## config.mk

```make
export PLATFORM = asap7
export DESIGN_NAME = alu_key_loader
export DESIGN_NICKNAME = d
export VERILOG_FILES = /design/src/rtl/alu_key_loader.sv
export SDC_FILE = /design/constraint.sdc
export NUM_CORES = 1
export LEC_CHECK = 0
export BUFFER_PORTS_ARGS = -buffer_cell BUFx2_ASAP7_75t_R
export CORE_MARGIN = 1
export CORE_UTILIZATION = 55
export CORNER = TC
export CTS_CLUSTER_SIZE = 12
export DETAILED_ROUTE_END_ITERATION = 16
export HOLD_SLACK_MARGIN = 2.0
export PLACE_DENSITY = 0.87
export SYNTH_ARGS = -nofsm -noshare
export SYNTH_HDL_FRONTEND = slang
export SYNTH_SLANG_ARGS = --single-unit
```

## constraint.sdc

```tcl
# times in ps, capacitances in fF
create_clock -name clk -period 374 [get_ports clk]
set_input_delay 18.7 -clock clk [delete_from_list [all_inputs] [get_ports clk]]
set_output_delay 18.7 -clock clk [all_outputs]
set_load 5 [all_outputs]
```

## src/rtl/alu_key_loader.sv

```systemverilog
// Serial CRC-8 protected key loader feeding the locked ALU's working_key.
// Holds an all-zero key until a frame passes its CRC check, counts failed attempts and locks out after MAX_TRY.
module alu_key_loader #(
  parameter int KEY_W   = 255,
  parameter int MAX_TRY = 3,
  parameter int TIMEOUT = 1024
) (
  input  logic             clk,
  input  logic             rst_n,
  input  logic             key_start,
  input  logic             key_bit_in,
  input  logic             key_bit_valid,
  output logic [KEY_W-1:0] working_key,
  output logic             key_valid,
  output logic             key_error,
  output logic             lockout,
  output logic             busy
);

  localparam int BCNT_W = $clog2(KEY_W + 1);
  localparam int TCNT_W = $clog2(TIMEOUT + 1);
  localparam int FCNT_W = 4;

  typedef enum logic [2:0] {
    IDLE,
    SHIFT_KEY,
    SHIFT_CRC,
    CHECK,
    LOCKED,
    ERROR,
    LOCKOUT
  } state_t;

  state_t              state, state_nxt;
  logic [KEY_W-1:0]    shadow;
  logic [KEY_W-1:0]    working_key_q;
  logic [7:0]          crc;
  logic [7:0]          rx_crc;
  logic [BCNT_W-1:0]   bit_cnt;
  logic [TCNT_W-1:0]   tmo_cnt;
  logic [FCNT_W-1:0]   fail_cnt;
  logic                shifting;
  logic                bit_acc;
  logic                tmo_hit;
  logic                last_key_bit;
  logic                last_crc_bit;
  logic                crc_ok;
  logic                fail_hit;
  logic                start_frame;
  logic                enter_err;

  // CRC-8, polynomial x^8+x^2+x+1, MSB first, one bit per call.
  function automatic logic [7:0] crc8_step(input logic [7:0] c, input logic b);
    logic fb;
    fb = c[7] ^ b;
    return {c[6:0], 1'b0} ^ (fb ? 8'h07 : 8'h00);
  endfunction

  assign shifting     = (state == SHIFT_KEY) || (state == SHIFT_CRC);
  assign bit_acc      = shifting && key_bit_valid;
  assign tmo_hit      = shifting && !key_bit_valid && (tmo_cnt == TCNT_W'(TIMEOUT - 1));
  assign last_key_bit = bit_acc && (state == SHIFT_KEY) && (bit_cnt == BCNT_W'(KEY_W - 1));
  assign last_crc_bit = bit_acc && (state == SHIFT_CRC) && (bit_cnt == BCNT_W'(7));
  assign crc_ok       = (rx_crc == crc);
  assign fail_hit     = (fail_cnt == FCNT_W'(MAX_TRY));

  always_comb begin
    state_nxt   = state;
    start_frame = 1'b0;
    unique case (state)
      IDLE: begin
        if (key_start) begin
          state_nxt   = SHIFT_KEY;
          start_frame = 1'b1;
        end
      end
      SHIFT_KEY: begin
        if (tmo_hit)           state_nxt = ERROR;
        else if (last_key_bit) state_nxt = SHIFT_CRC;
      end
      SHIFT_CRC: begin
        if (tmo_hit)           state_nxt = ERROR;
        else if (last_crc_bit) state_nxt = CHECK;
      end
      CHECK:   state_nxt = crc_ok ? LOCKED : ERROR;
      LOCKED:  state_nxt = LOCKED;
      ERROR: begin
        // Lockout takes priority over a retry arriving in the same cycle.
        if (fail_hit) begin
          state_nxt = LOCKOUT;
        end else if (key_start) begin
          state_nxt   = SHIFT_KEY;
          start_frame = 1'b1;
        end
      end
      LOCKOUT: state_nxt = LOCKOUT;
      default: state_nxt = IDLE;
    endcase
  end

  assign enter_err = (state_nxt == ERROR) && (state != ERROR);

  always_ff @(posedge clk or negedge rst_n) begin
    if (!rst_n) state <= IDLE;
    else        state <= state_nxt;
  end

  // Frame capture: shadow key, running CRC, received CRC, bit and idle counters.
  always_ff @(posedge clk or negedge rst_n) begin
    if (!rst_n) begin
      shadow  <= '0;
      crc     <= '0;
      rx_crc  <= '0;
      bit_cnt <= '0;
      tmo_cnt <= '0;
    end else if (start_frame) begin
      shadow  <= '0;
      crc     <= '0;
      rx_crc  <= '0;
      bit_cnt <= '0;
      tmo_cnt <= '0;
    end else if (bit_acc) begin
      tmo_cnt <= '0;
      if (state == SHIFT_KEY) begin
        shadow  <= {shadow[KEY_W-2:0], key_bit_in};
        crc     <= crc8_step(crc, key_bit_in);
        bit_cnt <= last_key_bit ? '0 : bit_cnt + BCNT_W'(1);
      end else begin
        rx_crc  <= {rx_crc[6:0], key_bit_in};
        bit_cnt <= bit_cnt + BCNT_W'(1);
      end
    end else if (shifting) begin
      tmo_cnt <= tmo_cnt + TCNT_W'(1);
    end
  end

  always_ff @(posedge clk or negedge rst_n) begin
    if (!rst_n) begin
      key_error <= 1'b0;
      fail_cnt  <= '0;
    end else if (enter_err) begin
      key_error <= 1'b1;
      fail_cnt  <= fail_cnt + FCNT_W'(1);
    end else if (start_frame) begin
      key_error <= 1'b0;
    end
  end

  // The only path onto working_key: a single load on a passing CHECK.
  always_ff @(posedge clk or negedge rst_n) begin
    if (!rst_n) begin
      working_key_q <= '0;
      key_valid     <= 1'b0;
    end else if ((state == CHECK) && crc_ok) begin
      working_key_q <= shadow;
      key_valid     <= 1'b1;
    end
  end

  assign working_key = working_key_q;
  assign lockout     = (state == LOCKOUT);
  assign busy        = (state == SHIFT_KEY) || (state == SHIFT_CRC) || (state == CHECK);

endmodule

```

==> results of run 1 <==
-- power by group through the flow --
stage | registers (mW) | clock network, mW | logic, mW
floorplan | 2.33 | 0 | 1.57
global placement | 2.37 | 0 | 1.70
detailed placement | 2.38 | 0 | 1.73
CTS | 2.36 | 1.57 | 1.74
global route | 2.39 | 1.62 | 1.83
finish | 2.36 | 1.56 | 1.74
-- flip-flops by register name, indices dropped and copies added, names as in the netlist --
register	count
rx_crc	8
tmo_cnt	11
shadow	255
key_valid	1
crc	8
fail_cnt	4
key_error	1
state	3
working_key	255
bit_cnt	8
-- cell type report --
cell class,instances,share of cell area
clock buffer,53,0.03821
clock inverter,1,0.0003424
inverter,525,0.05400
multi-input combinational,1182,0.2772
sequential,554,0.4932
tap,236,0.01616
tie,554,0.05691
timing repair buffer,335,0.06396
-- layout by cell type, fill, tap and decap left out, types with 12 or more instances in the layout --
cell type and n:
DFFASRHQNx1_ASAP7_75t_R 554, OR2x2_ASAP7_75t_R 258, OR3x1_ASAP7_75t_R 19, NAND2x1_ASAP7_75t_R 274, OAI21x1_ASAP7_75t_R 14, BUFx3_ASAP7_75t_R 29, TIEHIx1_ASAP7_75t_R 554, OA211x2_ASAP7_75t_R 267
BUFx2_ASAP7_75t_R 276, BUFx6f_ASAP7_75t_R 26, XNOR2x2_ASAP7_75t_R 12, OA21x2_ASAP7_75t_R 259, INVx1_ASAP7_75t_R 524, AND2x2_ASAP7_75t_R 15, BUFx16f_ASAP7_75t_R 48, AND3x1_ASAP7_75t_R 15
-- worst max-delay path, stage by stage, from the launching register on --
cell	delay, ps
DFFASRHQNx1_ASAP7_75t_R	73
BUFx3_ASAP7_75t_R	35
NOR2x1_ASAP7_75t_R	18
AND2x2_ASAP7_75t_R	24
AND3x1_ASAP7_75t_R	24
BUFx6f_ASAP7_75t_R	24
BUFx10_ASAP7_75t_R	32
NAND2x1_ASAP7_75t_R	37
OA21x2_ASAP7_75t_R	28
-- per-stage QoR --
step | power (mW) | cell area [µm²] | setup slack (ps) | hold WS (ps) | cells
floorplan | 3.898 | 386.5 | 37.06 | -2.463 | 2965
CTS | 5.665 | 425.8 | 25.11 | 4.569 | 3440
detailed placement | 4.111 | 408.4 | 34.33 | 33.87 | 3372
global placement | 4.074 | 408.4 | 38.01 | 34.92 | 3372
finish | 5.660 | 425.8 | 6.444 | 1.597 | 3440
global route | 5.846 | 425.8 | 3.856 | 3.906 | 3440
-- kinds of logic after synthesis --
logic type,after synthesis,share of synthesized area
and+or+nand+nor,605,0.1475
AOI/OAI and AO/OA,556,0.1688
buffers and inverters,675,0.09445
DFF,554,0.5797
xor gates and xnor gates,21,0.009377
other,1,0.0001207
-- final timing paths --
check	end	slack [ps]	cells after the start
min in group clk	rx_crc[0]	10	6
max in group asynchronous	shadow[221]	246	5
hold / removal	working_key[66]	2	5
setup reg to reg	working_key[132]	6	8
setup / recovery	working_key[132]	6	8
hold reg to reg	rx_crc[7]	61	1
-- per-layer routing --
layer  routed length [µm]  track usage  vias up  part of all wire
M2                   2242       0.2523    12791              0.34
M7                      0            0        -                 0
M3                   3254       0.2083     1573              0.50
M4                    818      0.02418      224              0.13
M6                      0            0        0                 0
M5                    194      0.01950        0             0.030
M1                      -            -     8486                 -
==> impl_metrics.xml, run 1 <==
<?xml version="1.0" encoding="UTF-8"?>
<metrics>
  <group name="floorplan">
    <metric name="die_outline_area" unit="µm²">765.4</metric>
    <metric name="fp-row-count" unit="">94</metric>
    <metric name="top_level_ports" unit="">264</metric>
    <metric name="die_width" unit="µm">27.67</metric>
    <metric name="die_outline_height" unit="µm">27.67</metric>
    <metric name="core_area" unit="µm²">649.6</metric>
    <metric name="starting_density" unit="">0.5577</metric>
  </group>
  <group name="pwr">
    <metric name="cellLeakagePower" unit="nW">323.7</metric>
    <metric name="vdd_drop_max" unit="mV">5.356</metric>
    <metric name="pwr_density_cell" unit="nW/µm²">13290</metric>
    <metric name="power.net_switching" unit="mW">1.781</metric>
    <metric name="combPwrFrac" unit="">0.308</metric>
    <metric name="power_frac_clock" unit="">0.275</metric>
    <metric name="p_int" unit="mW">3.878</metric>
    <metric name="power.switching_fraction" unit="">0.3147</metric>
    <metric name="power_frac_seq" unit="">0.417</metric>
  </group>
  <group name="routing">
    <metric name="detail_route.wirelength" unit="mm">6.509</metric>
    <metric name="violation_count_after_the_first_detailed_route_iteration" unit="">768</metric>
    <metric name="viasPerCell" unit="">6.708</metric>
    <metric name="ant_nets" unit="">0</metric>
    <metric name="detail_route.first_pass.iterations" unit="">4</metric>
    <metric name="detail_route.drc_violations" unit="">0</metric>
    <metric name="route.detailed.wl_per_inst" unit="µm">1.892</metric>
    <metric name="detailroute.via_count" unit="">23074</metric>
  </group>
  <group name="synthesis">
    <metric name="synthDistinctLibCells" unit="">34</metric>
    <metric name="avgSynthCellArea" unit="µm²">0.1502</metric>
    <metric name="async_reset_ff_frac" unit="">1.000</metric>
    <metric name="yosysTopAreaCellShare" unit="">0.5797</metric>
    <metric name="most_common_library_cells_after_synthesis" unit="">DFFASRHQNx1_ASAP7_75t_R, INVx1_ASAP7_75t_R, NAND2x1_ASAP7_75t_R</metric>
    <metric name="synth-seq-area-share" unit="">0.5797</metric>
    <metric name="synth.top_cells.by_area" unit="">DFFASRHQNx1_ASAP7_75t_R, OA211x2_ASAP7_75t_R, OA21x2_ASAP7_75t_R</metric>
    <metric name="synthesis.yosys.warnings" unit="">1</metric>
    <metric name="syn-cell-area" unit="µm²">362.3</metric>
    <metric name="count_leader_synth" unit="">DFFASRHQNx1_ASAP7_75t_R</metric>
    <metric name="syn-instance-count" unit="">2412</metric>
    <metric name="synthDominantAreaCellType" unit="">DFFASRHQNx1_ASAP7_75t_R</metric>
    <metric name="synth-seq-cells" unit="">554</metric>
    <metric name="synth-main-ff-cell" unit="">DFFASRHQNx1_ASAP7_75t_R</metric>
  </group>
  <group name="timing">
    <metric name="setup_viol" unit="">0</metric>
    <metric name="slew_headroom" unit="">0.1041</metric>
    <metric name="tns" unit="ps">0</metric>
    <metric name="maxClockFrequency" unit="MHz">2721</metric>
    <metric name="hold_viol_final" unit="">0</metric>
    <metric name="pin_slew_with_the_least_headroom_to_its_limit" unit="ps">286.7</metric>
    <metric name="worst_clock_skew" unit="ps">11.29</metric>
    <metric name="fin_crit_sh" unit="">0.9828</metric>
    <metric name="final_period_minus_worst_setup_slack" unit="ps">367.6</metric>
    <metric name="report.final.slew_viol_count" unit="">0</metric>
    <metric name="unrepaired_setup_endpoints_after_global_routing" unit="">no</metric>
  </group>
  <group name="global_routing">
    <metric name="grt_total_ovfl" unit="">0</metric>
    <metric name="grt_pass1_wl" unit="mm">10.58</metric>
    <metric name="number_of_global_route_vias_before_repair" unit="">21042</metric>
    <metric name="grt_start_max_net_pins" unit="">90</metric>
    <metric name="groute.usage.overall" unit="">0.1023</metric>
  </group>
  <group name="critical_path">
    <metric name="start_kind" unit="">flip-flop</metric>
    <metric name="path_class" unit="">flip-flop to flip-flop</metric>
    <metric name="arrival" unit="ps">440</metric>
    <metric name="worst_ep_required_time" unit="ps">447</metric>
    <metric name="end_kind" unit="">flip-flop</metric>
    <metric name="critPathLaunch" unit="">state[0]</metric>
    <metric name="critPathMaxFanout" unit="">71</metric>
    <metric name="critical_path.reg2reg.startpoint" unit="">state[0]</metric>
  </group>
  <group name="finish">
    <metric name="num_antenna_cells" unit="">0</metric>
    <metric name="syn2layout_area_growth" unit="%">17.53</metric>
    <metric name="final.fill_count" unit="">2952</metric>
    <metric name="sequential_cell_area" unit="µm²">210.0</metric>
    <metric name="multiInputGateArea" unit="µm²">118.0</metric>
    <metric name="nets" unit="">3209</metric>
    <metric name="layout-drive-gt1-share" unit="">0.3798</metric>
    <metric name="finalCoreUtilization" unit="">0.6554</metric>
  </group>
  <group name="min_path">
    <metric name="holdCritPathClass" unit="">primary input to async pin</metric>
  </group>
  <group name="clock_network">
    <metric name="clkSlewWorstSetupHoldPaths" unit="ps">12</metric>
    <metric name="cts_repair_resize_count" unit="">0</metric>
    <metric name="cts.sinks" unit="">554</metric>
    <metric name="post_cts_hold_buffer_count" unit="">14</metric>
    <metric name="max-clock-path-buffers" unit="">3</metric>
    <metric name="library_cell_used_as_clock_root_buffer" unit="">BUFx8_ASAP7_75t_R</metric>
    <metric name="cts_tree" unit="">done</metric>
    <metric name="cts_inserted_buffers" unit="">52</metric>
    <metric name="cts_setup_buffers" unit="">0</metric>
    <metric name="clock_latency" unit="ps">99</metric>
    <metric name="htree_levels" unit="">2</metric>
  </group>
  <group name="place">
    <metric name="place.port_buffers" unit="">263</metric>
    <metric name="gp_congestion" unit="">0.5555</metric>
    <metric name="dp.final_hpwl" unit="mm">4.446</metric>
  </group>
  <group name="run">
    <metric name="drv_cap" unit="">0</metric>
  </group>
  <group name="outcome">
    <metric name="status" unit="">complete, no violations</metric>
  </group>
</metrics>
Power figures use the tool's default switching activity.
==> run 2, diff against run 1 <==
==> constraint.sdc (replaced) <==
# times in ps, capacitances in fF
create_clock -name clk -period 390 [get_ports clk]
set_input_delay 19.5 -clock clk [delete_from_list [all_inputs] [get_ports clk]]
set_output_delay 19.5 -clock clk [all_outputs]
set_load 5 [all_outputs]
==> run 2 against run 1 <==
Compared with the run above:
- the run now ends with slew limit, setup timing unresolved
- combinational power barely moved
- count of clock-buffer cells in the layout increased by 1
- core utilization is 0.18 points higher
- die area unchanged
- register-to-register slack got worse by 310 ps
- maximum frequency fell by 47%
- highest routed layer unchanged
==> impl_metrics.xml, run 2 (synthesized netlist as in run 1, its figures left out) <==
<?xml version="1.0" encoding="UTF-8"?>
<metrics>
  <group name="global_routing">
    <metric name="number_of_global_route_vias_before_repair" unit="">20979</metric>
    <metric name="groute.usage.overall" unit="">0.1010</metric>
    <metric name="grt_total_ovfl" unit="">0</metric>
    <metric name="grt_pass1_wl" unit="mm">10.47</metric>
    <metric name="grt_start_max_net_pins" unit="">197</metric>
  </group>
  <group name="finish">
    <metric name="final.fill_count" unit="">2940</metric>
    <metric name="layout-drive-gt1-share" unit="">0.3804</metric>
    <metric name="finalCoreUtilization" unit="">0.6573</metric>
    <metric name="nets" unit="">3210</metric>
    <metric name="syn2layout_area_growth" unit="%">17.86</metric>
    <metric name="most-common-layout-cells" unit="">DFFASRHQNx1_ASAP7_75t_R, TIEHIx1_ASAP7_75t_R, INVx1_ASAP7_75t_R</metric>
    <metric name="num_antenna_cells" unit="">0</metric>
  </group>
  <group name="critical_path">
    <metric name="arrival" unit="ps">777</metric>
    <metric name="end_kind" unit="">flip-flop</metric>
    <metric name="path_class" unit="">flip-flop to flip-flop</metric>
    <metric name="critPathMaxFanout" unit="">196</metric>
    <metric name="worst_ep_required_time" unit="ps">477</metric>
    <metric name="cp_cell_sequence" unit="">BUFx3 -&gt; INVx3 -&gt; OR4x1 -&gt; BUFx24 -&gt; OA211x2 -&gt; BUFx2</metric>
    <metric name="crit_path_max_delay_family" unit="">compound AO/OA/AOI/OAI gates</metric>
    <metric name="slowest_stage" unit="">OA211x2_ASAP7_75t_R</metric>
    <metric name="start_kind" unit="">flip-flop</metric>
    <metric name="reg2reg_setup_slack" unit="ps">-300</metric>
    <metric name="crit_path_max_incr_delay" unit="ps">167</metric>
    <metric name="worstPathBufferInverterCount" unit="">4</metric>
  </group>
  <group name="timing">
    <metric name="hold-worst-slack" unit="ps">7.301</metric>
    <metric name="slew_headroom" unit="">-1.830</metric>
    <metric name="fin_crit_sh" unit="">1.770</metric>
    <metric name="pin_slew_with_the_least_headroom_to_its_limit" unit="ps">905.5</metric>
    <metric name="maxClockFrequency" unit="MHz">1449</metric>
    <metric name="hold_viol_final" unit="">0</metric>
    <metric name="worst_clock_skew" unit="ps">12.61</metric>
    <metric name="final_period_minus_worst_setup_slack" unit="ps">690.3</metric>
    <metric name="setup_viol" unit="">202</metric>
    <metric name="fin_ws" unit="ps">-300.3</metric>
    <metric name="report.final.slew_viol_count" unit="">173</metric>
  </group>
  <group name="routing">
    <metric name="detailroute.via_count" unit="">23076</metric>
    <metric name="viasPerCell" unit="">6.702</metric>
    <metric name="ant_nets" unit="">0</metric>
    <metric name="route.detailed.wl_per_inst" unit="µm">1.873</metric>
    <metric name="detail_route.wirelength" unit="mm">6.450</metric>
    <metric name="violation_count_after_the_first_detailed_route_iteration" unit="">752</metric>
    <metric name="detail_route.first_pass.iterations" unit="">6</metric>
    <metric name="detail_route.drc_violations" unit="">0</metric>
  </group>
  <group name="clock_network">
    <metric name="cts.sinks" unit="">554</metric>
    <metric name="htree_levels" unit="">2</metric>
    <metric name="max-clock-path-buffers" unit="">3</metric>
    <metric name="library_cell_used_as_clock_root_buffer" unit="">BUFx8_ASAP7_75t_R</metric>
    <metric name="cts_tree" unit="">done</metric>
    <metric name="clock_latency" unit="ps">102</metric>
    <metric name="cts_inserted_buffers" unit="">52</metric>
    <metric name="clkSlewWorstSetupHoldPaths" unit="ps">12</metric>
  </group>
  <group name="floorplan">
    <metric name="die_outline_area" unit="µm²">765.4</metric>
    <metric name="die_outline_height" unit="µm">27.67</metric>
    <metric name="core_area" unit="µm²">649.6</metric>
    <metric name="top_level_ports" unit="">264</metric>
    <metric name="die_width" unit="µm">27.67</metric>
    <metric name="starting_density" unit="">0.5577</metric>
    <metric name="fp-row-count" unit="">94</metric>
  </group>
  <group name="pwr">
    <metric name="power.switching_fraction" unit="">0.3114</metric>
    <metric name="p_int" unit="mW">3.808</metric>
    <metric name="power_frac_clock" unit="">0.276</metric>
    <metric name="power_frac_seq" unit="">0.409</metric>
    <metric name="cellLeakagePower" unit="nW">325.2</metric>
    <metric name="pwr_density_cell" unit="nW/µm²">12950</metric>
    <metric name="vdd_drop_max" unit="mV">7.180</metric>
    <metric name="power.net_switching" unit="mW">1.722</metric>
    <metric name="combPwrFrac" unit="">0.315</metric>
  </group>
  <group name="place">
    <metric name="dp.final_hpwl" unit="mm">4.366</metric>
    <metric name="gp_congestion" unit="">0.5622</metric>
    <metric name="place.port_buffers" unit="">263</metric>
    <metric name="dp_slack" unit="ps">-8.224</metric>
  </group>
  <group name="outcome">
    <metric name="status" unit="">finished with violations</metric>
    <metric name="violated_checks" unit="">slew limit, setup timing</metric>
  </group>
  <group name="min_path">
    <metric name="holdCritPathClass" unit="">primary input to async pin</metric>
  </group>
  <group name="run">
    <metric name="drv_cap" unit="">0</metric>
  </group>
</metrics>
==> run 2: changes by cell type in the layout (fill, tap and decap cells not counted), sizes merged <==
cell     delta
CKINVDC     +1
BUF         +2
==> run 2: worst register-to-register path, stage delays in order, from the launching register on <==
cell and delay, ps:
DFFASRHQNx1_ASAP7_75t_R 60, BUFx3_ASAP7_75t_R 34, INVx3_ASAP7_75t_R 17, OR4x1_ASAP7_75t_R 51, BUFx24_ASAP7_75t_R 36, OA211x2_ASAP7_75t_R 452
BUFx2_ASAP7_75t_R 28
==> run 2: layer usage <==
layer  global-route usage  routed length [µm]  vias to the layer above
M1                      -                   -                     8490
M2                 0.2486                2256                    12785
M3                 0.2058                3238                     1574
M4                0.02403                 771                      227
M5                0.01971                 184                        0
M6                      0                   0                        0
M7                      0                   0                        -
==> run 2: timing repair <==
| item | 4_1_cts | 5_1_grt |
|---|---|---|
| setup endpoints to repair | 50 | 85 |
| pin swaps | 0 | 11 |
| endpoints found under the hold margin | 133 | 0 |
| hold buffers | 14 | 0 |
| setup buffers | 0 | 4 |
==> run 2: through the flow <==
step	cell area [µm²]	TNS [ps]	cells	power, mW
2_1_floorplan	386.5	0	2965	3.738
3_3_place_gp	408.4	-284.5	3370	3.912
3_5_place_dp	408.4	-294.4	3370	3.942
4_1_cts	426.5	0	3439	5.466
5_1_grt	427.0	-0.03514	3443	5.647
6_report	427.0	-37356	3443	5.531
==> run 2: power by group through the flow <==
stage	Clock [mW]	Sequential, mW	Combinational, mW
3_3_place_gp	0	2.28	1.63
2_1_floorplan	0	2.24	1.50
6_report	1.53	2.26	1.74
5_1_grt	1.59	2.29	1.77
4_1_cts	1.53	2.27	1.67
3_5_place_dp	0	2.29	1.66
==> run 2: final timing paths <==
kind	from	endpoint	cells after the start
worst max-delay path	state[1]	shadow[0]	6
worst min-delay path	rst_n	shadow[211]	5
worst max register to register	state[1]	shadow[0]	6
worst min register to register	shadow[246]	working_key[246]	2
max in group asynchronous	rst_n	working_key[215]	6
min in group clk	key_start	rx_crc[3]	6
==> run 2: area by class of cell <==
cell class / instances / area (µm²) / area share
well taps: 236 / 6.882 / 0.01612
clock inverters: 2 / 0.5249 / 0.001229
clock buffers: 54 / 16.59 / 0.03886
multi-input cells: 1182 / 118.0 / 0.2764
flip-flops and latches: 554 / 210.0 / 0.4919
inverters: 525 / 22.99 / 0.05385
repair buffers: 336 / 27.72 / 0.06491
tie cells: 554 / 24.23 / 0.05675
==> run 3, diff against run 2 <==
--- a/config.mk
+++ b/config.mk
@@ -7,12 +7,12 @@
 export LEC_CHECK = 0
 export BUFFER_PORTS_ARGS = -buffer_cell BUFx2_ASAP7_75t_R
 export CORE_MARGIN = 1
-export CORE_UTILIZATION = 55
+export CORE_UTILIZATION = 35
 export CORNER = TC
 export CTS_CLUSTER_SIZE = 12
 export DETAILED_ROUTE_END_ITERATION = 16
 export HOLD_SLACK_MARGIN = 2.0
-export PLACE_DENSITY = 0.87
+export PLACE_DENSITY = 0.65
 export SYNTH_ARGS = -nofsm -noshare
 export SYNTH_HDL_FRONTEND = slang
 export SYNTH_SLANG_ARGS = --single-unit
==> run 3 against run 2 <==
Compared with the run above:
- the flow now finishes without violations
- maximum frequency increased by 86%
- sequential power about the same
- final cell count increased by 2.1%
- global-route usage decreased by 2.9 points
- design area increased by 0.67%
- critical path type unchanged
- largest cell class unchanged
==> impl_metrics.xml, run 3 (synthesized netlist as in run 1, its figures left out) <==
<?xml version="1.0" encoding="UTF-8"?>
<metrics>
  <group name="timing">
    <metric name="setup_viol" unit="">0</metric>
    <metric name="slew_headroom" unit="">0.4074</metric>
    <metric name="tns" unit="ps">0</metric>
    <metric name="unrepaired_setup_endpoints_after_global_routing" unit="">no</metric>
    <metric name="hold_viol_final" unit="">0</metric>
    <metric name="pin_slew_with_the_least_headroom_to_its_limit" unit="ps">189.6</metric>
    <metric name="fin_crit_sh" unit="">0.9541</metric>
    <metric name="final_period_minus_worst_setup_slack" unit="ps">372.1</metric>
    <metric name="report.final.slew_viol_count" unit="">0</metric>
    <metric name="worst_clock_skew" unit="ps">11.40</metric>
    <metric name="maxClockFrequency" unit="MHz">2688</metric>
  </group>
  <group name="clock_network">
    <metric name="cts.sinks" unit="">554</metric>
    <metric name="cts_inserted_buffers" unit="">52</metric>
    <metric name="clkSlewWorstSetupHoldPaths" unit="ps">13</metric>
    <metric name="cts_tree" unit="">done</metric>
    <metric name="clock_latency" unit="ps">104</metric>
    <metric name="library_cell_used_as_clock_root_buffer" unit="">BUFx8_ASAP7_75t_R</metric>
    <metric name="max-clock-path-buffers" unit="">3</metric>
    <metric name="htree_levels" unit="">2</metric>
  </group>
  <group name="critical_path">
    <metric name="path_class" unit="">flip-flop to flip-flop</metric>
    <metric name="critPathMaxFanout" unit="">58</metric>
    <metric name="end_kind" unit="">flip-flop</metric>
    <metric name="reg2reg_setup_slack" unit="ps">18</metric>
    <metric name="arrival" unit="ps">448</metric>
    <metric name="worst_ep_required_time" unit="ps">466</metric>
    <metric name="start_kind" unit="">flip-flop</metric>
  </group>
  <group name="routing">
    <metric name="route.detailed.wl_per_inst" unit="µm">1.994</metric>
    <metric name="ant_nets" unit="">0</metric>
    <metric name="viasPerCell" unit="">6.533</metric>
    <metric name="violation_count_after_the_first_detailed_route_iteration" unit="">692</metric>
    <metric name="detail_route.drc_violations" unit="">0</metric>
    <metric name="detail_route.first_pass.iterations" unit="">6</metric>
    <metric name="detailroute.via_count" unit="">22978</metric>
    <metric name="detail_route.wirelength" unit="mm">7.012</metric>
  </group>
  <group name="floorplan">
    <metric name="fp-row-count" unit="">118</metric>
    <metric name="starting_density" unit="">0.3539</metric>
    <metric name="die_width" unit="µm">34.17</metric>
    <metric name="die_outline_area" unit="µm²">1168</metric>
    <metric name="top_level_ports" unit="">264</metric>
    <metric name="core_area" unit="µm²">1024</metric>
    <metric name="die_outline_height" unit="µm">34.17</metric>
  </group>
  <group name="min_path">
    <metric name="holdCritPathClass" unit="">primary input to async pin</metric>
  </group>
  <group name="global_routing">
    <metric name="grt_total_ovfl" unit="">0</metric>
    <metric name="groute.usage.overall" unit="">0.07194</metric>
    <metric name="grt_start_max_net_pins" unit="">104</metric>
    <metric name="grt_pass1_wl" unit="mm">11.06</metric>
    <metric name="number_of_global_route_vias_before_repair" unit="">20962</metric>
  </group>
  <group name="run">
    <metric name="drv_cap" unit="">0</metric>
  </group>
  <group name="finish">
    <metric name="layout-drive-gt1-share" unit="">0.3831</metric>
    <metric name="syn2layout_area_growth" unit="%">18.65</metric>
    <metric name="final_area" unit="µm²">429.8</metric>
    <metric name="final.fill_count" unit="">5011</metric>
    <metric name="num_antenna_cells" unit="">0</metric>
    <metric name="nets" unit="">3223</metric>
    <metric name="most-common-layout-cells" unit="">DFFASRHQNx1_ASAP7_75t_R, TIEHIx1_ASAP7_75t_R, INVx1_ASAP7_75t_R</metric>
  </group>
  <group name="place">
    <metric name="place.port_buffers" unit="">263</metric>
    <metric name="dp.final_hpwl" unit="mm">4.672</metric>
    <metric name="detailed_place.area" unit="µm²">410.9</metric>
    <metric name="gp_congestion" unit="">0.5365</metric>
  </group>
  <group name="pwr">
    <metric name="pwr_density_cell" unit="nW/µm²">12770</metric>
    <metric name="vdd_drop_max" unit="mV">5.212</metric>
    <metric name="cellLeakagePower" unit="nW">326.2</metric>
  </group>
  <group name="outcome">
    <metric name="status" unit="">complete, no violations</metric>
  </group>
</metrics>
[run 3: cell types whose count changed in the layout (fill, tap and decap cells not counted), sizes merged]
cell,delta
BUF,+14
CKINVDC,+1
INV,-1
[run 3: routing by layer]
| metal | track usage | vias to the layer above | wire length, µm |
|---|---|---|---|
| M7 | 0 | - | 0 |
| M5 | 0.01585 | 0 | 235 |
| M2 | 0.1726 | 13155 | 2737 |
| M1 | - | 8515 | - |
| M3 | 0.1469 | 1068 | 3501 |
| M6 | 0 | 0 | 0 |
| M4 | 0.01750 | 240 | 538 |
[run 3: area by class of cell]
cell class                      instances  area [µm²]  area share
Tie cell                              554       24.23     0.05638
Timing Repair Buffer                  349       28.55     0.06642
Clock inverter                          2      0.7290    0.001696
Tap cell                              296       8.631     0.02008
Inverter                              525       22.99     0.05349
Sequential cell                       554       210.0      0.4886
Multi-Input combinational cell       1182       118.0      0.2746
Clock buffer                           55       16.66     0.03877
[run 3: per-stage QoR]
step	util	total power, mW	hold slack [ps]	instances	setup WS (ps)
after CTS	0.4198	5.522	6.549	3516	20.61
final	0.4199	5.487	12.84	3517	17.91
after detailed placement	0.4014	3.966	38.21	3440	24.22
after floorplan	-	3.738	-1.663	2965	53.06
after global placement	0.4014	3.948	38.63	3440	27.72
after global routing	0.4199	5.701	6.478	3517	7.746
[run 3: worst paths after layout]
check,from,to,cells after the start
worst max-delay path,fail_cnt[1],shadow[177],6
worst min-delay path,rst_n,working_key[54],6
worst max register to register,fail_cnt[1],shadow[177],6
worst min register to register,rx_crc[7],rx_crc[7],1
max in group asynchronous,rst_n,shadow[142],7
min in group clk,key_start,state[2],6
[run 3: power by group]
part | leakage [nW] | switching, mW | internal (mW)
Combinational | 213 | 0.759 | 0.923
Clock | 26.8 | 0.634 | 0.907
Sequential | 86.3 | 0.340 | 1.92
Total | 326 | 1.73 | 3.75
[run 3: critical path, cell delays in order (launching register included)]
cell                     delay (ps)
DFFASRHQNx1_ASAP7_75t_R          70
NOR2x1_ASAP7_75t_R               26
AND3x1_ASAP7_75t_R               48
OR2x2_ASAP7_75t_R                33
AO21x2_ASAP7_75t_R               57
BUFx10_ASAP7_75t_R               49
OA211x2_ASAP7_75t_R              39
[run 3: what timing repair did]
action	4_1_cts	5_1_grt
hold buffers	19	0
hold endpoints to repair	296	0
setup buffers	0	1
setup endpoints to repair	0	1
